This design was run with modified .lib files in place of the original ASAP7 PDK's. Gate delays, capacitances and power were changed (see the excerpt below), so these are not the results of the original ASAP7. The PDK's .lef, .gds and wire RC files are unchanged.

## src/rtl/arf_op_sequencer.sv

```systemverilog
// Multi-step op sequencer for the 8-bit address register file.
// Drives ARF selects and a req/ack memory port for FETCH/PUSH/POP/CALL/RET/JUMP/CLR.
module arf_op_sequencer #(
  parameter int ACK_TIMEOUT = 15
) (
  input  logic       clock,
  input  logic       reset,
  input  logic       op_valid,
  output logic       op_ready,
  input  logic [2:0] op_code,
  input  logic [7:0] op_data,
  output logic       done,
  output logic       err,
  output logic [7:0] result,
  output logic [1:0] arf_funsel,
  output logic [3:0] arf_rsel,
  output logic [1:0] arf_oasel,
  output logic [1:0] arf_obsel,
  output logic [7:0] arf_input,
  input  logic [7:0] arf_outa,
  input  logic [7:0] arf_outb,
  output logic [7:0] mem_addr,
  output logic [7:0] mem_wdata,
  output logic       mem_re,
  output logic       mem_we,
  input  logic [7:0] mem_rdata,
  input  logic       mem_ack
);

  typedef enum logic [4:0] {
    S_IDLE, S_F_MEM, S_F_INC,
    S_PU_MEM, S_PU_DEC,
    S_PO_INC, S_PO_MEM,
    S_CA_MEM, S_CA_DEC, S_CA_LD,
    S_RE_INC, S_RE_MEM, S_RE_LD,
    S_JU_PCP, S_JU_PC,
    S_CLR, S_DONE
  } state_e;

  localparam logic [3:0] TO_LAST = 4'(ACK_TIMEOUT - 1);

  localparam logic [1:0] FS_CLR = 2'b00;
  localparam logic [1:0] FS_LD  = 2'b01;
  localparam logic [1:0] FS_DEC = 2'b10;
  localparam logic [1:0] FS_INC = 2'b11;

  state_e     state_q, state_d;
  logic [7:0] data_q, data_d;
  logic [7:0] result_q, result_d;
  logic       err_q, err_d;
  logic [3:0] cnt_q, cnt_d;
  logic       tmo;

  always_ff @(posedge clock or posedge reset) begin
    if (reset) begin
      state_q  <= S_IDLE;
      data_q   <= '0;
      result_q <= '0;
      err_q    <= 1'b0;
      cnt_q    <= '0;
    end else begin
      state_q  <= state_d;
      data_q   <= data_d;
      result_q <= result_d;
      err_q    <= err_d;
      cnt_q    <= cnt_d;
    end
  end

  assign tmo      = (cnt_q == TO_LAST);
  assign mem_addr = arf_outb;
  assign result   = result_q;

  always_comb begin
    state_d    = state_q;
    data_d     = data_q;
    result_d   = result_q;
    err_d      = err_q;
    cnt_d      = '0;
    op_ready   = (state_q == S_IDLE) & ~reset;
    done       = 1'b0;
    err        = 1'b0;
    arf_funsel = FS_CLR;
    arf_rsel   = 4'b0000;
    arf_oasel  = 2'b11;
    arf_obsel  = 2'b01;
    arf_input  = '0;
    mem_re     = 1'b0;
    mem_we     = 1'b0;
    mem_wdata  = '0;

    unique case (state_q)
      S_IDLE: begin
        if (op_valid) begin
          data_d = op_data;
          err_d  = 1'b0;
          unique case (op_code)
            3'b000: state_d = S_DONE;
            3'b001: state_d = S_F_MEM;
            3'b010: state_d = S_PU_MEM;
            3'b011: state_d = S_PO_INC;
            3'b100: state_d = S_CA_MEM;
            3'b101: state_d = S_RE_INC;
            3'b110: state_d = S_JU_PCP;
            3'b111: state_d = S_CLR;
          endcase
        end
      end
      // Memory steps: finish on ack, abort to DONE on timeout.
      S_F_MEM: begin
        arf_obsel = 2'b11;
        mem_re    = 1'b1;
        if (mem_ack) begin
          result_d = mem_rdata;
          state_d  = S_F_INC;
        end else if (tmo) begin
          err_d   = 1'b1;
          state_d = S_DONE;
        end else cnt_d = cnt_q + 4'd1;
      end
      S_PU_MEM: begin
        mem_we    = 1'b1;
        mem_wdata = data_q;
        if (mem_ack) state_d = S_PU_DEC;
        else if (tmo) begin
          err_d   = 1'b1;
          state_d = S_DONE;
        end else cnt_d = cnt_q + 4'd1;
      end
      S_PO_MEM: begin
        mem_re = 1'b1;
        if (mem_ack) begin
          result_d = mem_rdata;
          state_d  = S_DONE;
        end else if (tmo) begin
          err_d   = 1'b1;
          state_d = S_DONE;
        end else cnt_d = cnt_q + 4'd1;
      end
      S_CA_MEM: begin
        mem_we    = 1'b1;
        mem_wdata = arf_outa;
        if (mem_ack) state_d = S_CA_DEC;
        else if (tmo) begin
          err_d   = 1'b1;
          state_d = S_DONE;
        end else cnt_d = cnt_q + 4'd1;
      end
      S_RE_MEM: begin
        mem_re = 1'b1;
        if (mem_ack) begin
          data_d  = mem_rdata;
          state_d = S_RE_LD;
        end else if (tmo) begin
          err_d   = 1'b1;
          state_d = S_DONE;
        end else cnt_d = cnt_q + 4'd1;
      end
      S_F_INC: begin
        arf_rsel   = 4'b1000;
        arf_funsel = FS_INC;
        state_d    = S_DONE;
      end
      S_PU_DEC, S_CA_DEC: begin
        arf_rsel   = 4'b0010;
        arf_funsel = FS_DEC;
        state_d    = (state_q == S_PU_DEC) ? S_DONE : S_CA_LD;
      end
      S_PO_INC, S_RE_INC: begin
        arf_rsel   = 4'b0010;
        arf_funsel = FS_INC;
        state_d    = (state_q == S_PO_INC) ? S_PO_MEM : S_RE_MEM;
      end
      S_CA_LD, S_RE_LD, S_JU_PC: begin
        arf_rsel   = 4'b1000;
        arf_funsel = FS_LD;
        arf_input  = data_q;
        state_d    = S_DONE;
      end
      S_JU_PCP: begin
        arf_rsel   = 4'b0001;
        arf_funsel = FS_LD;
        arf_input  = arf_outa;
        state_d    = S_JU_PC;
      end
      S_CLR: begin
        arf_rsel   = 4'b1111;
        arf_funsel = FS_CLR;
        state_d    = S_DONE;
      end
      S_DONE: begin
        done    = 1'b1;
        err     = err_q;
        state_d = S_IDLE;
      end
      default: state_d = S_IDLE;
    endcase
  end

endmodule

```

## config.mk

```make
export PLATFORM = asap7
export DESIGN_NAME = arf_op_sequencer
export DESIGN_NICKNAME = d
export VERILOG_FILES = /design/src/rtl/arf_op_sequencer.sv
export SDC_FILE = /design/constraint.sdc
export NUM_CORES = 1
export LEC_CHECK = 0
export BUFFER_PORTS_ARGS = -buffer_cell BUFx2_ASAP7_75t_R
export CORE_MARGIN = 1
export CORE_UTILIZATION = 33
export CORNER = TC
export DETAILED_ROUTE_END_ITERATION = 16
export GPL_ROUTABILITY_DRIVEN = 0
export REMOVE_ABC_BUFFERS = 1
export SYNTH_ARGS = -nofsm -noshare
export SYNTH_HDL_FRONTEND = slang
export SYNTH_SLANG_ARGS = --single-unit
export TC_NLDM_LIB_FILES = /design/modified/asap7sc7p5t_AO_RVT_TT_nldm_211120.lib /design/modified/asap7sc7p5t_INVBUF_RVT_TT_nldm_220122.lib /design/modified/asap7sc7p5t_OA_RVT_TT_nldm_211120.lib /design/modified/asap7sc7p5t_SIMPLE_RVT_TT_nldm_211120.lib /design/modified/asap7sc7p5t_SEQ_RVT_TT_nldm_220123.lib
```

## constraint.sdc

```tcl
# times in ps, capacitances in fF
create_clock -name clock -period 230 [get_ports clock]
set_input_delay 46 -clock clock [delete_from_list [all_inputs] [get_ports clock]]
set_output_delay 46 -clock clock [all_outputs]
set_load 1 [all_outputs]
```

## asap7_excerpts/config.mk

```make
# From asap7/config.mk (excerpt)
# A value set with ?= is a default, which the design's own settings replace.
export DONT_USE_CELLS          = *x1p*_ASAP7* *xp*_ASAP7*
export DONT_USE_CELLS          += SDF* ICG*
export PLACE_DENSITY ?= 0.60
export MIN_ROUTING_LAYER       ?= M2
export MIN_CLK_ROUTING_LAYER   ?= M4
export MAX_ROUTING_LAYER       ?= M7
```

## asap7_excerpts/tech.lef

```lef
# From asap7/lef/asap7_tech_1x_201209.lef (excerpt)
LAYER M2
  TYPE ROUTING ;
  DIRECTION HORIZONTAL ;
  WIDTH 0.018 ;
  PITCH 0.045 0.036 ;
END M2
LAYER M3
  TYPE ROUTING ;
  DIRECTION VERTICAL ;
  PITCH 0.036 ;
  WIDTH 0.018 ;
END M3
LAYER M4
  TYPE ROUTING ;
  DIRECTION HORIZONTAL ;
  PITCH 0.048 ;
  WIDTH 0.024 ;
END M4
LAYER M5
  TYPE ROUTING ;
  DIRECTION VERTICAL ;
  PITCH 0.048 ;
  WIDTH 0.024 ;
END M5
LAYER M6
  TYPE ROUTING ;
  DIRECTION HORIZONTAL ;
  PITCH 0.064 ;
  WIDTH 0.032 ;
END M6
LAYER M7
  TYPE ROUTING ;
  DIRECTION VERTICAL ;
  PITCH 0.064 ;
  WIDTH 0.032 ;
  TYPE ROUTING ;
  DIRECTION VERTICAL ;
END M7
# From asap7/lef/asap7sc7p5t_28_R_1x_220121a.lef (excerpt)
SITE asap7sc7p5t
  CLASS CORE ;
  SIZE 0.054 BY 0.270 ;
END asap7sc7p5t
```

## asap7_excerpts/setRC.tcl

```tcl
# From asap7/setRC.tcl (excerpt)
# Resistance in kohm and capacitance in fF, per um of wire. Final timing uses extracted values instead.
set_layer_rc -layer M2 -resistance 4.62311E-02 -capacitance 1.84542E-01
set_layer_rc -layer M3 -resistance 3.63251E-02 -capacitance 1.53955E-01
set_layer_rc -layer M4 -resistance 2.03083E-02 -capacitance 1.89434E-01
set_layer_rc -layer M5 -resistance 1.93005E-02 -capacitance 1.71593E-01
set_layer_rc -layer M6 -resistance 1.18619E-02 -capacitance 1.76146E-01
set_layer_rc -layer M7 -resistance 1.25311E-02 -capacitance 1.47030E-01
set_wire_rc -signal -resistance 3.23151E-02 -capacitance 1.73323E-01
set_wire_rc -clock -resistance 5.13971E-02 -capacitance 1.44549E-01
```

## asap7_excerpts/modified/cells.lib

```liberty
/* modified .lib (not the original values) */
/* Excerpt of the modified library that the flow read. Cells: for some kinds of gate, the type with
   the most instances after synthesis of run 1. Some cells of the worst setup path after synthesis
   of run 1 are included. Delay tables are given for some arcs of that path, cut to the rows and
   columns near its slews and loads. The other tables are samples, cut to their first index points.
   All files have the units and conditions of the first. Other cells, attributes and tables are
   omitted. */
/* /design/modified/asap7sc7p5t_AO_RVT_TT_nldm_211120.lib (modified) */
library (asap7sc7p5t_AO_RVT_TT_nldm_211120) {
  delay_model : table_lookup;
  capacitive_load_unit (1,ff);
  leakage_power_unit : "1pW";
  time_unit : "1ps";
  voltage_unit : "1V";
  nom_voltage : 0.7;
  lu_table_template (delay_template_7x7_x1) {
    variable_1 : input_net_transition;
    variable_2 : total_output_net_capacitance;
  }
  cell (AO32x1_ASAP7_75t_R) {
    area : 0.11664;
    leakage_power () {
      value : 118.948;
    }
    pin (Y) {
      direction : output;
      function : "(A1 * A2 * A3) + (B1 * B2)";
      max_capacitance : 46.08;
      timing () {
        related_pin : "A1";
        timing_sense : positive_unate;
        timing_type : combinational;
        cell_rise (delay_template_7x7_x1) {
          index_1 ("5, 10, 20");
          index_2 ("0.72, 1.44, 2.88");
          values ( \
            "17.6554, 20.5836, 25.714", \
            "18.6872, 21.6582, 26.7868", \
            "21.1351, 24.0982, 29.2264" \
          );
        }
      }
    }
    pin (A1) {
      direction : input;
      capacitance : 0.396895;
      rise_capacitance : 0.393824;
      fall_capacitance : 0.396895;
    }
    pin (A2) {
      direction : input;
      capacitance : 0.329329;
      rise_capacitance : 0.329329;
      fall_capacitance : 0.326414;
    }
    pin (A3) {
      direction : input;
      capacitance : 0.367608;
      rise_capacitance : 0.367608;
      fall_capacitance : 0.36423;
    }
    pin (B1) {
      direction : input;
      capacitance : 0.35001;
      rise_capacitance : 0.35001;
      fall_capacitance : 0.349999;
    }
    pin (B2) {
      direction : input;
      capacitance : 0.316895;
      rise_capacitance : 0.316895;
      fall_capacitance : 0.312424;
    }
  }
}
/* /design/modified/asap7sc7p5t_INVBUF_RVT_TT_nldm_220122.lib (modified) */
library (asap7sc7p5t_INVBUF_RVT_TT_nldm_211120) {
  lu_table_template (delay_template_7x7_x1) {
    variable_1 : input_net_transition;
    variable_2 : total_output_net_capacitance;
  }
  power_lut_template (power_template_7x7_x1) {
    variable_1 : input_transition_time;
    variable_2 : total_output_net_capacitance;
  }
  cell (BUFx12f_ASAP7_75t_R) {
    area : 0.26244;
    pin (Y) {
      direction : output;
      function : "A";
      max_capacitance : 368.64;
      timing () {
        related_pin : "A";
        timing_sense : positive_unate;
        timing_type : combinational;
        cell_fall (delay_template_7x7_x1) {
          index_1 ("5, 10, 20");
          index_2 ("5.76, 11.52, 23.04");
          values ( \
            "12.8399, 14.7047, 17.8154", \
            "14.3159, 16.1858, 19.3118", \
            "17.0818, 18.9448, 22.0491" \
          );
        }
      }
    }
    pin (A) {
      direction : input;
      capacitance : 1.96802;
      rise_capacitance : 1.96802;
      fall_capacitance : 1.96678;
    }
  }
  cell (BUFx2_ASAP7_75t_R) {
    area : 0.0729;
    leakage_power () {
      value : 204.639;
    }
    pin (Y) {
      direction : output;
      function : "A";
      max_capacitance : 92.16;
      internal_power () {
        related_pin : "A";
        rise_power (power_template_7x7_x1) {
          index_1 ("5, 10, 20");
          index_2 ("1.44, 2.88");
          values ( \
            "0.208552, 0.218525", \
            "0.204178, 0.213323", \
            "0.195073, 0.200911" \
          );
        }
      }
    }
    pin (A) {
      direction : input;
      capacitance : 0.448794;
      rise_capacitance : 0.448794;
      fall_capacitance : 0.448753;
    }
  }
  cell (INVx1_ASAP7_75t_R) {
    area : 0.04374;
    leakage_power () {
      value : 84.9236;
    }
    pin (Y) {
      direction : output;
      function : "!A";
      max_capacitance : 46.08;
    }
    pin (A) {
      direction : input;
      capacitance : 0.576533;
      rise_capacitance : 0.576533;
      fall_capacitance : 0.576272;
    }
  }
  cell (INVx4_ASAP7_75t_R) {
    area : 0.08748;
    pin (Y) {
      direction : output;
      function : "!A";
      max_capacitance : 184.32;
      timing () {
        related_pin : "A";
        timing_sense : negative_unate;
        timing_type : combinational;
        cell_fall (delay_template_7x7_x1) {
          index_1 ("10, 20");
          index_2 ("2.88, 5.76");
          values ( \
            "5.91496, 7.94182", \
            "7.74994, 10.4489" \
          );
        }
      }
    }
    pin (A) {
      direction : input;
      capacitance : 2.1729;
      rise_capacitance : 2.17257;
      fall_capacitance : 2.1729;
    }
  }
}
/* /design/modified/asap7sc7p5t_OA_RVT_TT_nldm_211120.lib (modified) */
library (asap7sc7p5t_OA_RVT_TT_nldm_211120) {
  lu_table_template (delay_template_7x7_x1) {
    variable_1 : input_net_transition;
    variable_2 : total_output_net_capacitance;
  }
  power_lut_template (power_template_7x7_x1) {
    variable_1 : input_transition_time;
    variable_2 : total_output_net_capacitance;
  }
  cell (OA21x2_ASAP7_75t_R) {
    area : 0.10206;
    leakage_power () {
      value : 147.592;
    }
    pin (Y) {
      direction : output;
      function : "(A1 * B) + (A2 * B)";
      max_capacitance : 92.16;
      timing () {
        related_pin : "A2";
        timing_sense : positive_unate;
        timing_type : combinational;
        cell_fall (delay_template_7x7_x1) {
          index_1 ("20, 40");
          index_2 ("1.44, 2.88");
          values ( \
            "29.9592, 33.6302", \
            "36.3389, 40.0311" \
          );
        }
      }
      internal_power () {
        related_pin : "B";
        when : "(!A1 * A2)";
        rise_power (power_template_7x7_x1) {
          index_1 ("5, 10, 20");
          index_2 ("1.44, 2.88");
          values ( \
            "0.171632, 0.179926", \
            "0.167973, 0.176017", \
            "0.163838, 0.167562" \
          );
        }
      }
    }
    pin (A1) {
      direction : input;
      capacitance : 0.510309;
      rise_capacitance : 0.503373;
      fall_capacitance : 0.510309;
    }
    pin (A2) {
      direction : input;
      capacitance : 0.5381;
      rise_capacitance : 0.53721;
      fall_capacitance : 0.5381;
    }
    pin (B) {
      direction : input;
      capacitance : 0.526842;
      rise_capacitance : 0.526842;
      fall_capacitance : 0.519902;
    }
  }
}
/* /design/modified/asap7sc7p5t_SIMPLE_RVT_TT_nldm_211120.lib (modified) */
library (asap7sc7p5t_SIMPLE_RVT_TT_nldm_211120) {
  lu_table_template (delay_template_7x7_x1) {
    variable_1 : input_net_transition;
    variable_2 : total_output_net_capacitance;
  }
  cell (AND2x2_ASAP7_75t_R) {
    area : 0.08748;
    leakage_power () {
      value : 173.752;
    }
    pin (Y) {
      direction : output;
      function : "(A * B)";
      max_capacitance : 92.16;
      timing () {
        related_pin : "A";
        timing_sense : positive_unate;
        timing_type : combinational;
        cell_rise (delay_template_7x7_x1) {
          index_1 ("5, 10");
          index_2 ("1.44, 2.88, 5.76");
          values ( \
            "12.3616, 14.6411, 18.6014", \
            "13.1322, 15.4048, 19.3804" \
          );
        }
      }
    }
    pin (A) {
      direction : input;
      capacitance : 0.502659;
      rise_capacitance : 0.502659;
      fall_capacitance : 0.488907;
    }
    pin (B) {
      direction : input;
      capacitance : 0.547375;
      rise_capacitance : 0.547066;
      fall_capacitance : 0.547375;
    }
  }
  cell (MAJx2_ASAP7_75t_R) {
    area : 0.13122;
    leakage_power () {
      value : 271.365;
    }
    pin (Y) {
      direction : output;
      function : "(A * B) + (A * C) + (B * C)";
      max_capacitance : 92.16;
      timing () {
        related_pin : "A";
        timing_sense : positive_unate;
        timing_type : combinational;
        cell_rise (delay_template_7x7_x1) {
          index_1 ("5, 10, 20");
          index_2 ("1.44, 2.88, 5.76");
          values ( \
            "25.0775, 29.5274, 37.083", \
            "26.7845, 31.2256, 38.7809", \
            "30.5278, 34.9515, 42.5058" \
          );
        }
      }
    }
    pin (A) {
      direction : input;
      capacitance : 0.436261;
      rise_capacitance : 0.435995;
      fall_capacitance : 0.436261;
    }
    pin (B) {
      direction : input;
      capacitance : 0.823228;
      rise_capacitance : 0.816702;
      fall_capacitance : 0.823228;
    }
    pin (C) {
      direction : input;
      capacitance : 0.700077;
      rise_capacitance : 0.700077;
      fall_capacitance : 0.69947;
    }
  }
  cell (NAND2x1_ASAP7_75t_R) {
    area : 0.08748;
    leakage_power () {
      value : 126.817;
    }
    pin (Y) {
      direction : output;
      function : "(!A) + (!B)";
      max_capacitance : 46.08;
      timing () {
        related_pin : "B";
        timing_sense : negative_unate;
        timing_type : combinational;
        cell_rise (delay_template_7x7_x1) {
          index_1 ("5, 10");
          index_2 ("0.72, 1.44");
          values ( \
            "6.48263, 8.8416", \
            "7.82474, 10.1398" \
          );
        }
      }
    }
    pin (A) {
      direction : input;
      capacitance : 0.732735;
      rise_capacitance : 0.732735;
      fall_capacitance : 0.705939;
    }
    pin (B) {
      direction : input;
      capacitance : 0.732845;
      rise_capacitance : 0.731744;
      fall_capacitance : 0.732845;
    }
  }
  cell (NOR2x1_ASAP7_75t_R) {
    area : 0.08748;
    leakage_power () {
      value : 73.0359;
    }
    pin (Y) {
      direction : output;
      function : "(!A * !B)";
      max_capacitance : 46.08;
      timing () {
        related_pin : "A";
        timing_sense : negative_unate;
        timing_type : combinational;
        cell_rise (delay_template_7x7_x1) {
          index_1 ("5, 10, 20");
          index_2 ("0.72, 1.44");
          values ( \
            "10.2557, 13.356", \
            "11.9173, 15.042", \
            "14.5553, 18.0323" \
          );
        }
      }
    }
    pin (A) {
      direction : input;
      capacitance : 0.981333;
      rise_capacitance : 0.944468;
      fall_capacitance : 0.981333;
    }
    pin (B) {
      direction : input;
      capacitance : 0.996836;
      rise_capacitance : 0.996836;
      fall_capacitance : 0.994416;
    }
  }
  cell (OR4x1_ASAP7_75t_R) {
    area : 0.10206;
    leakage_power () {
      value : 154.559;
    }
    pin (Y) {
      direction : output;
      function : "(A) + (B) + (C) + (D)";
      max_capacitance : 46.08;
    }
    pin (A) {
      direction : input;
      capacitance : 0.625984;
      rise_capacitance : 0.625984;
      fall_capacitance : 0.622123;
    }
    pin (B) {
      direction : input;
      capacitance : 0.579448;
      rise_capacitance : 0.568128;
      fall_capacitance : 0.579448;
    }
    pin (C) {
      direction : input;
      capacitance : 0.575166;
      rise_capacitance : 0.56388;
      fall_capacitance : 0.575166;
    }
    pin (D) {
      direction : input;
      capacitance : 0.595594;
      rise_capacitance : 0.582532;
      fall_capacitance : 0.595594;
    }
  }
  cell (OR5x2_ASAP7_75t_R) {
    area : 0.13122;
    pin (Y) {
      direction : output;
      function : "(A) + (B) + (C) + (D) + (E)";
      max_capacitance : 92.16;
      timing () {
        related_pin : "D";
        timing_sense : positive_unate;
        timing_type : combinational;
        cell_fall (delay_template_7x7_x1) {
          index_1 ("5, 10");
          index_2 ("1.44, 2.88, 5.76, 11.52");
          values ( \
            "56.0188, 61.3365, 69.5865, 82.8136", \
            "57.24, 62.5393, 70.8273, 84.0448" \
          );
        }
      }
    }
    pin (A) {
      direction : input;
      capacitance : 0.54296;
      rise_capacitance : 0.54296;
      fall_capacitance : 0.540709;
    }
    pin (B) {
      direction : input;
      capacitance : 0.492952;
      rise_capacitance : 0.480786;
      fall_capacitance : 0.492952;
    }
    pin (C) {
      direction : input;
      capacitance : 0.491016;
      rise_capacitance : 0.478635;
      fall_capacitance : 0.491016;
    }
    pin (D) {
      direction : input;
      capacitance : 0.49261;
      rise_capacitance : 0.479387;
      fall_capacitance : 0.49261;
    }
    pin (E) {
      direction : input;
      capacitance : 0.531503;
      rise_capacitance : 0.517338;
      fall_capacitance : 0.531503;
    }
  }
  cell (TIEHIx1_ASAP7_75t_R) {
    area : 0.04374;
    leakage_power () {
      value : 0.727771;
    }
    pin (H) {
      direction : output;
      function : "1";
    }
  }
  cell (XOR2x2_ASAP7_75t_R) {
    area : 0.16038;
    leakage_power () {
      value : 229.723;
    }
    pin (Y) {
      direction : output;
      function : "(A * !B) + (!A * B)";
      max_capacitance : 92.16;
      timing () {
        related_pin : "A";
        timing_sense : positive_unate;
        timing_type : combinational;
        when : "!B";
        cell_rise (delay_template_7x7_x1) {
          index_1 ("5, 10");
          index_2 ("1.44, 2.88, 5.76");
          values ( \
            "20.1577, 23.5763, 29.4353", \
            "21.2133, 24.6296, 30.4885" \
          );
        }
      }
    }
    pin (A) {
      direction : input;
      capacitance : 0.976087;
      rise_capacitance : 0.889496;
      fall_capacitance : 0.976087;
    }
    pin (B) {
      direction : input;
      capacitance : 1.03035;
      rise_capacitance : 1.03035;
      fall_capacitance : 1.0222;
    }
  }
}
/* /design/modified/asap7sc7p5t_SEQ_RVT_TT_nldm_220123.lib (modified) */
library (asap7sc7p5t_SEQ_RVT_TT_nldm_220123) {
  lu_table_template (delay_template_7x7) {
    variable_1 : input_net_transition;
    variable_2 : total_output_net_capacitance;
  }
  power_lut_template (passive_power_template_7x1) {
    variable_1 : input_transition_time;
  }
  cell (DFFASRHQNx1_ASAP7_75t_R) {
    area : 0.37908;
    leakage_power () {
      value : 360.694;
    }
    pin (QN) {
      direction : output;
      function : "IQN";
      max_capacitance : 46.08;
      timing () {
        related_pin : "CLK";
        timing_sense : non_unate;
        timing_type : rising_edge;
        cell_rise (delay_template_7x7) {
          index_1 ("5, 10");
          index_2 ("0.72, 1.44, 2.88");
          values ( \
            "38.9774, 42.9192, 49.4012", \
            "40.2881, 44.2287, 50.7151" \
          );
        }
      }
    }
    pin (CLK) {
      direction : input;
      capacitance : 0.444383;
      rise_capacitance : 0.444383;
      fall_capacitance : 0.442652;
      internal_power () {
        when : "(!D * !RESETN * !SETN * !QN)";
        rise_power (passive_power_template_7x1) {
          index_1 ("5, 10, 20");
          values ( \
            "0.269684, 0.266749, 0.26182" \
          );
        }
      }
    }
    pin (D) {
      direction : input;
      capacitance : 0.539212;
      rise_capacitance : 0.539212;
      fall_capacitance : 0.536405;
    }
    pin (RESETN) {
      direction : input;
      capacitance : 0.710198;
      rise_capacitance : 0.710198;
      fall_capacitance : 0.707831;
    }
    pin (SETN) {
      direction : input;
      capacitance : 1.03627;
      rise_capacitance : 1.03415;
      fall_capacitance : 1.03627;
    }
    ff (IQN,IQNN) {
      clear : "!SETN";
      clocked_on : "CLK";
      next_state : "!D";
      preset : "!RESETN";
    }
  }
}
```

(results with the modified .lib)
* Word-level counts from Yosys, hierarchy flattened *
Memories as Yosys holds them, arrays and structs flattened.
Cells that the tools add are included.

cells by class
  add/subtract/negate cells = 1
  multipliers = 0
  div/mod/pow operators = 0
  order comparisons = 0
  equal/unequal tests = 21
  shift-type cells = 0
  multiplexer cells = 29
  bitwise operators = 2
  reductions and logical operators = 18

operator list
  operator             number
  $pmux 5 s10          1
  $pmux 8 s2           3
  $eq 5x4->1 const B   8
  $mux 5               8
  $eq 5x3->1 const B   4
  $mux 4               4
  $mux 8               2
  $pmux 4 s4           1
  $reduce_or 4->1      3
  $eq 5x2->1 const B   2
  $reduce_or 5->1      2
  $reduce_or 3->1      3
  $reduce_or 2->1      4
  $mux 1               7
  $ne 2x2->1 const B   3
  $pmux 2 s3           1
  $eq 5x1->1 const B   1
  $eq 5x5->1 const B   1
  $logic_not 5->1      1
  $add 4x1->4 const B  1
  $eq 4x4->1 const B   1
  $reduce_and 4->1     1
  $reduce_bool 2->1    2
  $reduce_and 3->1     1
  6 further kinds      6

word-level totals
  bits in registers = 26
  bits in latches = 0
  bits in writable memories = 0
  ROM bits = 40
  output and inout bits = 47
  logic and storage cells = 77
  memories = 1

memory list
  name              words  width  rd ports  clocked after Yosys merged registers in  write ports  RTL line  text
  (name not given)  8      5      1         0                                        0            97        unique case (op_code)

* Depth between registers and ports, before layout *
Gate-level depths: netlist of run 1.

  depth in word-level cells = 4
  mapped depth = 8

* Worst setup path after synthesis of run 1 *
Ideal clock, no wire load.

  path kind = reg2reg
  start = register state_q[2]
  end = register data_q[0]
  library setup time = 14.3 ps
  arrival = 219.5 ps
  setup slack = -3.9 ps
  cell stages (with the launch flop) = 9
  buffers on the path = 3
  path through = DFFASRHQNx1 -> BUFx6f -> INVx4 -> OR5x2 -> OA21x2 -> BUFx6f -> BUFx12f -> NAND2x1 -> OA21x2

between the ends
  cells in the longest elaborated chain, start to end = 3

ends and longest elaborated chain
  item                                                              RTL line  text
  start, declared                                                   47        state_e state_q, state_d;
  start signal, assigned                                            62        state_q <= state_d;
  $eq 5x4->1 / $logic_not 5->1 (equally long branches)              92        unique case (state_q)
  $ne 2x2->1 (no line) / $reduce_bool 2->1 (equally long branches)  --
  $reduce_and 3->1 (no line)                                        --
  end signal, assigned                                              63        data_q <= data_d;
  end, declared                                                     48        logic [7:0] data_q, data_d;

Several ways; a longest one is shown, not always the timed one.
A chain may end at the register's enable or synchronous reset.

* Worst setup path in the final report of run 1 *
  start = register state_q[2]
  end = output arf_input[4]

between the ends
  cells in the longest elaborated chain, start to end = 3

ends and longest elaborated chain
  item             RTL line  text
  $eq 5x4->1       92
  $reduce_or 3->1  --
  $pmux 8 s2 *     92
  end, declared    19        output logic [7:0] arf_input,

Every way passes the cells marked *; elsewhere a longest branch is shown, timed or not.

* The excerpt's cells in the synthesized netlist of run 1 *
instances and area
  cell type                      number  area of all instances (um2)
  BUFx2                          40      2.916
  INVx1                          31      1.356
  OA21x2                         30      3.062
  DFFASRHQNx1                    26      9.856
  AND2x2                         21      1.837
  AO32x1                         19      2.216
  NAND2x1                        19      1.662
  NOR2x1                         5       0.437
  XOR2x2                         3       0.481
  OR4x1                          2       0.204
  BUFx12f                        1       0.262
  MAJx2                          1       0.131
  OR5x2                          1       0.131
  INVx4                          1       0.087
  TIEHIx1                        1       0.044
  types not in the excerpt (13)  62      6.182
  total                          263     30.866

* Cell delays on the worst setup path before layout of run 1 *
Ideal clock, no wire load.

start of the path
  path kind = reg2reg
  clock arrival at the launching flip-flop = 0.0 ps

arcs
  cell type    pins     edge in and out  slew at the input (ps)  fanout  load (fF)  arc delay (ps)  output arrival (ps)
  DFFASRHQNx1  CLK->QN  rise->rise       0.0                     1       1.01       39.3            39.3
  BUFx6f       A->Y     rise->rise       16.7                    8       7.09       17.4            56.7
  INVx4        A->Y     rise->fall       11.7                    6       3.14       6.4             63.1
  OR5x2        D->Y     fall->fall       6.6                     9       4.14       65.3            128.4
  OA21x2       A2->Y    fall->fall       30.8                    1       1.01       32.3            160.7
  BUFx6f       A->Y     fall->fall       10.9                    7       6.36       16.3            177.1
  BUFx12f      A->Y     fall->fall       9.4                     10      5.55       14.1            191.1
  NAND2x1      B->Y     fall->rise       6.6                     1       0.53       6.3             197.4
  OA21x2       B->Y     rise->rise       10.9                    1       0.54       22.1            219.5

end of the path
  arrival = 219.5 ps
  required time = 215.7 ps
  setup slack = -3.9 ps

(results with the modified .lib)
==> results of run 1 <==
-- worst min path at each step --
| stage | start | slack (ps) | endpoint |
|---|---|---|---|
| 6_report | op_valid | 23 | err_q |
| 5_1_grt | mem_rdata[2] | 23 | result[2] |
| 4_1_cts | op_valid | 26 | err_q |
| 3_5_place_dp | err_q | 52 | err_q |
| 3_3_place_gp | err_q | 52 | err_q |
| 2_1_floorplan | err_q | 50 | err_q |
-- power groups by stage --
stage	combinational (W)	sequential, W	clock, W
6_report	0.000701	0.000237	0.0000671
5_1_grt	0.000729	0.000240	0.0000708
4_1_cts	0.000659	0.000232	0.0000668
3_5_place_dp	0.000535	0.000240	0
3_3_place_gp	0.000535	0.000240	0
2_1_floorplan	0.000337	0.000264	0
-- through the flow --
| step | setup slack [ps] | std cells | TNS, ps | utilization | hold WS, ps |
|---|---|---|---|---|---|
| floorplan | -41.7 | 247 | -450 | - | 50.4 |
| global placement | 7.76 | 401 | 0 | 0.408 | 52.4 |
| global route | -24.8 | 427 | -582 | 0.463 | 23.2 |
| CTS | -17.4 | 423 | -443 | 0.448 | 25.7 |
| detailed placement | 5.08 | 401 | 0 | 0.408 | 52.4 |
| finish | -19.6 | 427 | -401 | 0.463 | 23.4 |
-- critical path: cells and delay by family (launching register included) --
family | cells | cell delay [ps]
simple gates | 2 | 37
compound gates | 2 | 42
flops | 1 | 49
buf+inv | 2 | 33
-- Yosys cell counts, types with 2 or more instances --
cell type | number | area, sq um
XNOR2x2 | 2 | 0.321
AND3x1 | 18 | 1.57
AO21x1 | 19 | 1.66
OR4x1 | 2 | 0.204
NOR2x1 | 5 | 0.437
AO221x1 | 3 | 0.437
AND5x1 | 2 | 0.233
OAI21x1 | 2 | 0.233
XOR2x2 | 3 | 0.481
OA211x2 | 2 | 0.233
INVx1 | 31 | 1.36
AND2x2 | 21 | 1.84
BUFx2 | 40 | 2.92
DFFASRHQNx1 | 26 | 9.86
BUFx6f | 2 | 0.292
OR3x1 | 2 | 0.175
NAND2x1 | 19 | 1.66
AO32x1 | 19 | 2.22
AND4x1 | 7 | 0.714
OA21x2 | 30 | 3.06
-- cells by family after synthesis --
logic type,count (synthesis),synth area share
simple gates,78,0.229
flops,26,0.319
fa+ha+maj,1,0.00425
compound gates,76,0.258
other cells,1,0.00142
buf+inv,76,0.162
xor+xnor,5,0.0260
-- routing by layer --
metal,vias up,part of all wire,global-route usage
M1,1043,-,-
M2,1447,0.36,0.151
M3,190,0.46,0.131
M4,66,0.091,0.0121
M5,8,0.082,0.0370
M6,0,0.0037,0.00469
M7,-,0,0
-- state kept, by name, summed over array words and instances, names as in the netlist --
register / cells
data_q: 8
result: 8
state_q: 5
cnt_q: 4
err_q: 1
-- area by class of cell --
cell class,count,share of cell area
Tap cell,70,0.0485
Clock buffer,4,0.00797
Multi-Input combinational cell,161,0.411
Timing Repair Buffer,105,0.233
Inverter,32,0.0353
Sequential cell,26,0.234
Tie cell,29,0.0301
-- repair_timing --
item	in CTS	in global routing
hold endpoints to repair	0	0
resized for setup	48	21
gates cloned	0	2
setup endpoints to repair	28	34
hold buffers	0	0
setup buffers	18	4
pin swaps	11	12
==> metrics.md, run 1 <==
| Metric | Value |
|---|---|
| Worst path required time | around 180 ps |
| Final total power | roughly 0.001 W |
| Worst R2R Setup Slack | -11 ps |
| Filler instances | 482 |
| Slew @ Worst Pin | ~64 ps |
| Routed len/inst | 1.91 um |
| Mapped cell area | 30.9 sq um |
| Post-Synthesis Cells | 263 |
| Setup crit end kind | output port |
| CP arrival | slightly above 200 ps |
| Die W | roughly 12 um |
| Total CTS buffers | 3 |
| CP Class | flop to output port |
| Cells on Worst Hold Path | 3 |
| Synth-to-Final Area Change | 36.3% |
| Wl on M2 | 296 um |
| Crit path from | state_q[2] |
| Final Cell Area | about 42 sq um |
| Seq pwr share | 0.236 |
| CP cell instances | BUFx6f -> AND3x4 -> AO21x1 -> AND3x4 -> AO32x1 -> BUFx3 |
| Vias in the first global route | 2590 |
| Worst setup path end | arf_input[4] |
| Max Clk Rate | ~4000 MHz |
| Drt pass-1 iters | 4 |
| Worst-case clock skew | between 3 and 4 ps |
| Footprint of the multi-input gates | between 15 and 20 sq um |
| Max Root-Sink Buffers | 2 |
| Static leakage | 50.0 nW |
| Tcrit/Tclk final | 1.09 |
| Register bit count reported by yosys | 26 |
| Most frequent cells in the layout | 49 x BUFx2, 41 x BUFx3, 30 x OA21x2, 29 x TIEHIx1, 28 x INVx1 |
| Netlist cell types | 28 |
| H-Tree Depth | 1 |
| Commonest non-fill, non-tap cell in the layout | BUFx2 |
| First DRT Iteration DRCs | 76 |
| Relative slew slack | 0.801 |
| Core footprint | around 91 sq um |
| Hold WC Path Type | input pin to flop |
| DR DRC count | 0 |
| Crit-path max cell delay | 49 ps |
| Async SR Flop Fraction | 1.00 |
| Worst vdd ir | slightly below 7 mV |
| Worst r2r src | state_q[1] |
| Largest net degree at the start of global routing | 27 |
| Net Sw Frac | 0.347 |
| Net Sw Power | 0.000348 W |
| Skew-Pair Late Insertion Delay | approximately 40 ps |
| Row count | 35 |
| CTS tree | built |
| Ant. Diodes | 0 |
| Startpoint types | flop |
| Clk root buf | BUFx2 |
| First-pass GRT wire length | about 1200 um |
| Comb power frac | 0.698 |
| RSZ-0062 raised after global routing | true |
| Post-synthesis sequential area ratio | 0.319 |
| CP max-delay cell | DFFASRHQNx1 |
| M3 wire len | ~370 um |
| Clk slew on worst S/H paths | 38 ps |
| Final ANT Viol Nets | 0 |
| CP most frequent cell | AND3x4 |
| Avg Cell Area, Syn | about 0.12 sq um |
| Final Hold Viols | 0 |
| R2R Path End | data_q[1] |
| DP Wirelength | 571 um |
| Via count | 2754 |
| GRT Residual Overflow | 0 |
| CP max FO | 8 |
| Final setup violation count | 31 |
| Die height | 11.7 um |
| Pint | between 0.0006 and 0.0007 W |
| Final worst slack | -19.6 ps |
| Seq. cell area | just under 10 sq um |
| Clk pwr share | 0.067 |
| Placed Area | 37.0 sq um |
| Nets@finish | about 400 |
| Full die area | 136 sq um |
| Yosys warning count | 1 |
| Share of post-route cells with drive strength above 1 | 0.529 |
| Io pins | 86 |
| Final min period | approximately 250 ps |
| Port bufs | 66 |
| R2R cell count | 8 |
| Clock Sinks | 26 |
| Status | finished with violations |
| Sum of routed wire length over all layers | about 810 um |
| Pwr/cell area | approximately 24000 nW/um^2 |
| DR vias/cell | between 6 and 7 |
| M4 WL post-DR | roughly 74 um |
| MaxCap Viol Count | 0 |
| Initial core utilization | 0.340 |
| Top_reg_cell synth | DFFASRHQNx1 |
| Slew Viols, Final | 0 |
| GRT Util Overall | 0.0682 |
| Violated checks | negative setup slack |
Note: power is estimated with default switching activity, not from simulation.
==> inputs of run 2 (changes only) <==
- BUFFER_PORTS_ARGS: -buffer_cell BUFx2_ASAP7_75t_R -> -buffer_cell BUFx4_ASAP7_75t_R
(results with the modified .lib)
==> metrics.md, run 2 (same netlist as run 1, synthesis figures left out) <==
| Metric | Value |
|---|---|
| M3 wire len | 411 um (+10%) |
| Seq pwr share | 0.218 (-0.018) |
| Clk slew on worst S/H paths | 35 ps (-3 ps) |
| Largest net degree at the start of global routing | 27 (unchanged) |
| M4 WL post-DR | 73 um (-1.4%) |
| Violated checks | negative setup slack |
| Worst setup path end | arf_rsel[3] |
| Initial core utilization | 0.340 (unchanged) |
| Relative slew slack | 0.802 (about the same) |
| Clock Sinks | 26 (unchanged) |
| Total CTS buffers | 3 (unchanged) |
| Row count | 35 (unchanged) |
| Comb power frac | 0.721 (+0.023) |
| H-Tree Depth | 1 (unchanged) |
| Routed len/inst | 1.92 um (+0.94%) |
| CP most frequent cell | OA21x2 |
| Status | finished with violations |
| Startpoint types | flop |
| First DRT Iteration DRCs | 115 (+51%) |
| GRT Residual Overflow | 0 (unchanged) |
| Skew-Pair Late Insertion Delay | 39 ps (about the same) |
| Die height | 11.7 um (unchanged) |
| DR vias/cell | 6.52 (+1.1%) |
| Top Layer Used | M6 |
| Via count | 2843 (+3.2%) |
| R2R Path End | data_q[3] |
| Static leakage | 57.3 nW (+15%) |
| Share of post-route cells with drive strength above 1 | 0.530 (+0.000643) |
| Clk pwr share | 0.061 (-0.006) |
| Tcrit/Tclk final | 1.10 (+0.0179) |
| Worst vdd ir | 5.48 mV (-19%) |
| Worst path required time | 184 ps (about the same) |
| Drt pass-1 iters | 4 (unchanged) |
| Final Cell Area | 44.6 sq um (+6.1%) |
| Io pins | 86 (unchanged) |
| Sum of routed wire length over all layers | 839 um (+3.1%) |
| RSZ-0062 raised after global routing | true |
| Hold WC Path Type | input pin to flop |
| Placed Area | 39.3 sq um (+6.1%) |
| Final worst slack | -23.7 ps (-4.12 ps) |
| GRT Util Overall | 0.0711 (+0.00292) |
| DP Wirelength | 592 um (+3.6%) |
| CP Depth | 6 (unchanged) |
| First-pass GRT wire length | 1260 um (+4.5%) |
| DR DRC count | 0 (unchanged) |
| CP arrival | 208 ps (+4 ps) |
| Pint | 0.000720 W (+9.6%) |
| CP max-delay cell | DFFASRHQNx1 |
| Crit-path max cell delay | 53 ps (+4 ps) |
| Most frequent cells in the layout | 46 x BUFx4, 34 x BUFx3, 30 x INVx1, 30 x OA21x2, 29 x TIEHIx1 |
| Nets@finish | 406 (+2.3%) |
| Crit path from | state_q[2] |
| Clk root buf | BUFx2 |
| Cells on Worst Hold Path | 3 (unchanged) |
| Final Hold Viols | 0 (unchanged) |
| Vias in the first global route | 2683 (+3.6%) |
| Final min period | 254 ps (+4.12 ps) |
| Core footprint | 90.8 sq um (unchanged) |
| Cell count after placement | 404 (+0.75%) |
| CTS tree | built |
| Net Sw Frac | 0.333 (-0.0133) |
| CP cell instances | BUFx3 -> BUFx12f -> AND3x1 -> OA21x2 -> OA21x2 -> BUFx6f |
| Max Root-Sink Buffers | 2 (unchanged) |
| Synth-to-Final Area Change | 44.6% |
| Final setup violation count | 32 (+3.2%) |
| CP max FO | 9 (+1) |
| MaxCap Viol Count | 0 (unchanged) |
| Final total power | 0.00108 W (+7.4%) |
| Port bufs | 66 (unchanged) |
| Pwr/cell area | 24200 nW/um^2 (+1.3%) |
| Full die area | 136 sq um (unchanged) |
| CP top delay family | flip-flops |
| Setup crit end kind | output port |
| Worst Hold Slack | 30.3 ps (+6.91 ps) |
| CP Class | flop to output port |
| Slew Viols, Final | 0 (unchanged) |
| Wl on M2 | 301 um (+1.7%) |
| Slew @ Worst Pin | 63.3 ps (-0.249 ps) |
| Worst slack, placed | 4.39 ps (-0.694 ps) |
| Ant. Diodes | 0 (unchanged) |
| Worst R2R Setup Slack | -9 ps (about the same) |
| Cell Count, Final, Fillers Out | 436 (+2.1%) |
| Final ANT Viol Nets | 0 (unchanged) |
| Worst-case clock skew | 3.63 ps (+0.175 ps) |
| Commonest non-fill, non-tap cell in the layout | BUFx4 |
| Buf+Inv Stages, Crit Path | 3 (+1) |
| Net Sw Power | 0.000360 W (+3.3%) |
| R2R cell count | 8 (unchanged) |
| Worst r2r src | state_q[2] |
| Max Clk Rate | 3940 MHz (-1.6%) |
| Die W | 11.7 um (unchanged) |
run 2: cell count changes in the layout (fill, tap and decap cells not counted), sizes merged:
cell / delta
BUF: +9
run 2: through the flow:
step	utilization	TNS [ps]
floorplan	-	-450
global placement	0.432	0
detailed placement	0.432	0
CTS	0.471	-454
global route	0.491	-590
finish	0.491	-454
run 2: cell type report:
type,count,area [sq um]
timing repair buffer,114,12.3
clock buffer,4,0.335
fill,499,46.2
tie,29,1.27
inverter,32,1.46
multi-input combinational,161,17.4
sequential,26,9.86
tap,70,2.04
run 2: worst min-delay path by stage:
stage | start | endpoint
floorplan | err_q | err_q
global placement | err_q | err_q
detailed placement | err_q | err_q
CTS | op_valid | err_q
global route | op_valid | err_q
finish | op_valid | err_q
run 2: metal layers:
layer,up-vias,global-route usage
M4,58,0.0121
M7,-,0
M1,1061,-
M2,1514,0.159
M3,202,0.143
M5,8,0.0294
M6,0,0.00469
run 2: power groups by stage:
stage                     Clock (W)  Sequential (W)  Combinational (W)
after global routing      0.0000700        0.000238           0.000805
final                     0.0000656        0.000235           0.000779
after CTS                 0.0000666        0.000233           0.000707
after floorplan                   0        0.000264           0.000337
after detailed placement          0        0.000239           0.000593
after global placement            0        0.000240           0.000592
run 2: repair_timing:
action	in CTS	in global routing
setup buffers	16	10
pin swaps	14	15
resized for setup	42	21
cloned	1	1
hold buffers	0	0
setup endpoints to repair	28	35
run 2: worst register-to-register path, stage delays in order, from the launching register on:
cell,delay [ps]
DFFASRHQNx1,52
BUFx6f,17
INVx4,6
BUFx3,13
OR5x2,55
OA21x2,31
BUFx6f,19
NAND2x1,12
OA21x2,23
==> inputs of run 3 (changes only) <==
- CORE_UTILIZATION: 33 -> 25
(results with the modified .lib)
==> metrics.md, run 3 (same netlist as run 1, synthesis figures left out) <==
| Metric | Value |
|---|---|
| DR DRC count | 0 (unchanged) |
| Final min period | 260 ps (+5.91 ps) |
| Worst hold endpoint | err_q |
| CTS Hold Bufs | 0 (unchanged) |
| Routed len/inst | 1.93 um (+0.26%) |
| Sum of routed wire length over all layers | 847 um (+0.95%) |
| CP arrival | 214 ps (+6 ps) |
| Final worst slack | -29.6 ps (-5.91 ps) |
| Initial core utilization | 0.258 (-0.0816) |
| Final ANT Viol Nets | 0 (unchanged) |
| Worst Hold Slack | 30.9 ps (+0.645 ps) |
| Drt pass-1 iters | 5 (+1) |
| Via count | 2795 (-1.7%) |
| Filler instances | 574 (+15%) |
| Net Sw Power | 0.000349 W (-2.9%) |
| Largest net degree at the start of global routing | 27 (unchanged) |
| Slew Viols, Final | 0 (unchanged) |
| GRT Residual Overflow | 0 (unchanged) |
| H-Tree Depth | 1 (unchanged) |
| HP Start | op_valid |
| Clk slew on worst S/H paths | 22 ps (-12 ps) |
| GRT Util Overall | 0.0573 (-0.0138) |
| Setup crit end kind | output port |
| First DRT Iteration DRCs | 45 (-61%) |
| RSZ-0062 raised after global routing | true |
| Nets@finish | 399 (-1.7%) |
| Worst path required time | 184 ps (about the same) |
| CTS tree | built |
| Footprint of the multi-input gates | 16.9 sq um (-2.8%) |
| First-pass GRT wire length | 1310 um (+4.0%) |
| Clk pwr share | 0.074 (+0.013) |
| Clk root buf | BUFx4 |
| Status | finished with violations |
| Total CTS buffers | 3 (unchanged) |
| Fin Setup TNS | -597 ps (-143 ps) |
| Max Clk Rate | 3850 MHz (-2.3%) |
| R2R Path End | data_q[0] |
| CP Class | flop to output port |
| R2R cell count | 8 (unchanged) |
| Tcrit/Tclk final | 1.13 (+0.0257) |
| Io pins | 86 (unchanged) |
| Hold WC Path Type | input pin to flop |
| Die W | 13.1 um (+12%) |
| Row count | 40 (+14%) |
| Static leakage | 56.5 nW (-1.4%) |
| Ant. Diodes | 0 (unchanged) |
| Share of post-route cells with drive strength above 1 | 0.526 (-0.00359) |
| Worst slack, placed | 1.52 ps (-2.87 ps) |
| Final Hold Viols | 0 (unchanged) |
| Final setup violation count | 34 (+6.3%) |
| Max Root-Sink Buffers | 2 (unchanged) |
| Skew-Pair Late Insertion Delay | 42 ps (+3 ps) |
| Full die area | 172 sq um (+26%) |
| Clock Sinks | 26 (unchanged) |
| Port bufs | 66 (unchanged) |
| Most frequent cells in the layout | 47 x BUFx4, 30 x OA21x2, 29 x TIEHIx1, 28 x INVx1, 26 x DFFASRHQNx1 |
| Pwr/cell area | 23900 nW/um^2 (-1.3%) |
| Pint | 0.000704 W (-2.2%) |
| MaxCap Viol Count | 0 (unchanged) |
| Cells on Worst Hold Path | 3 (unchanged) |
| Cell Count, Final, Fillers Out | 439 (+0.69%) |
| Startpoint types | flop |
| Violated checks | negative setup slack |
| Worst R2R Setup Slack | -17 ps (-8 ps) |
| Worst-case clock skew | 2.84 ps (-0.795 ps) |
| Comb power frac | 0.697 (-0.024) |
| Core footprint | 120 sq um (+32%) |
| DP Wirelength | 636 um (+7.5%) |
| Seq pwr share | 0.230 (+0.012) |
| Commonest non-fill, non-tap cell in the layout | BUFx4 |
| Net Sw Frac | 0.332 (-0.00163) |
| Cell count after placement | 413 (+2.2%) |
| Worst r2r src | state_q[1] |
| Slew @ Worst Pin | 65.2 ps (+1.94 ps) |
| CP max FO | 5 (-4) |
| Relative slew slack | 0.796 (-0.00606) |
| Die height | 13.1 um (+12%) |
| Worst vdd ir | 8.87 mV (+62%) |
| Synth-to-Final Area Change | 43.0% |
| Seq. cell area | 9.86 sq um (unchanged) |
| DR vias/cell | 6.37 (-2.4%) |
| Vias in the first global route | 2668 (-0.56%) |
==> run 3: power by group through the flow <==
| stage | Combinational [W] | Clock (W) | Sequential, W |
|---|---|---|---|
| finish | 0.000734 | 0.0000776 | 0.000242 |
| global route | 0.000763 | 0.0000811 | 0.000246 |
| CTS | 0.000668 | 0.0000778 | 0.000237 |
| detailed placement | 0.000597 | 0 | 0.000242 |
| global placement | 0.000596 | 0 | 0.000242 |
| floorplan | 0.000337 | 0 | 0.000264 |
==> run 3: area by class of cell <==
cell class | instances | area share
Timing Repair Buffer | 108 | 0.269
Multi-Input combinational cell | 160 | 0.383
Inverter | 32 | 0.0337
Tie cell | 29 | 0.0287
Tap cell | 80 | 0.0528
Sequential cell | 26 | 0.223
Clock buffer | 4 | 0.00958
==> run 3: worst max-delay path by stage <==
stage / cells past startpoint / start / end
5_1_grt: 5 / state_q[2] / arf_rsel[3]
3_5_place_dp: 5 / state_q[2] / data_q[0]
2_1_floorplan: 5 / state_q[2] / data_q[0]
6_report: 5 / state_q[2] / arf_rsel[3]
3_3_place_gp: 6 / state_q[1] / arf_input[5]
4_1_cts: 5 / state_q[2] / mem_re
==> run 3: timing repair <==
item | 4_1_cts | 5_1_grt
resized for setup | 37 | 25
setup buffers | 11 | 10
gates cloned | 1 | 0
endpoints found under the setup margin | 29 | 36
pin swaps | 23 | 24
==> run 3: critical path: stages, from the launching register on <==
cell and delay, ps:
DFFASRHQNx1 65, BUFx3 25, AND3x1 13, OA21x2 25, OA21x2 28, BUFx6f 14
==> run 3: through the flow <==
step	total power, W	instance area [sq um]	utilization
floorplan	0.000602	28.5	-
global placement	0.000837	39.6	0.331
detailed placement	0.000839	39.6	0.331
CTS	0.000983	42.3	0.353
global route	0.00109	44.1	0.369
finish	0.00105	44.1	0.369
==> run 3: routing by layer <==
metal / vias up / GRT usage / share of wire / wire [um]
M1: 1045 / - / - / -
M2: 1491 / 0.132 / 0.38 / 320
M3: 191 / 0.110 / 0.47 / 402
M4: 60 / 0.00927 / 0.078 / 66
M5: 8 / 0.0273 / 0.065 / 55
M6: 0 / 0.00358 / 0.0035 / 3
M7: - / 0 / 0 / 0
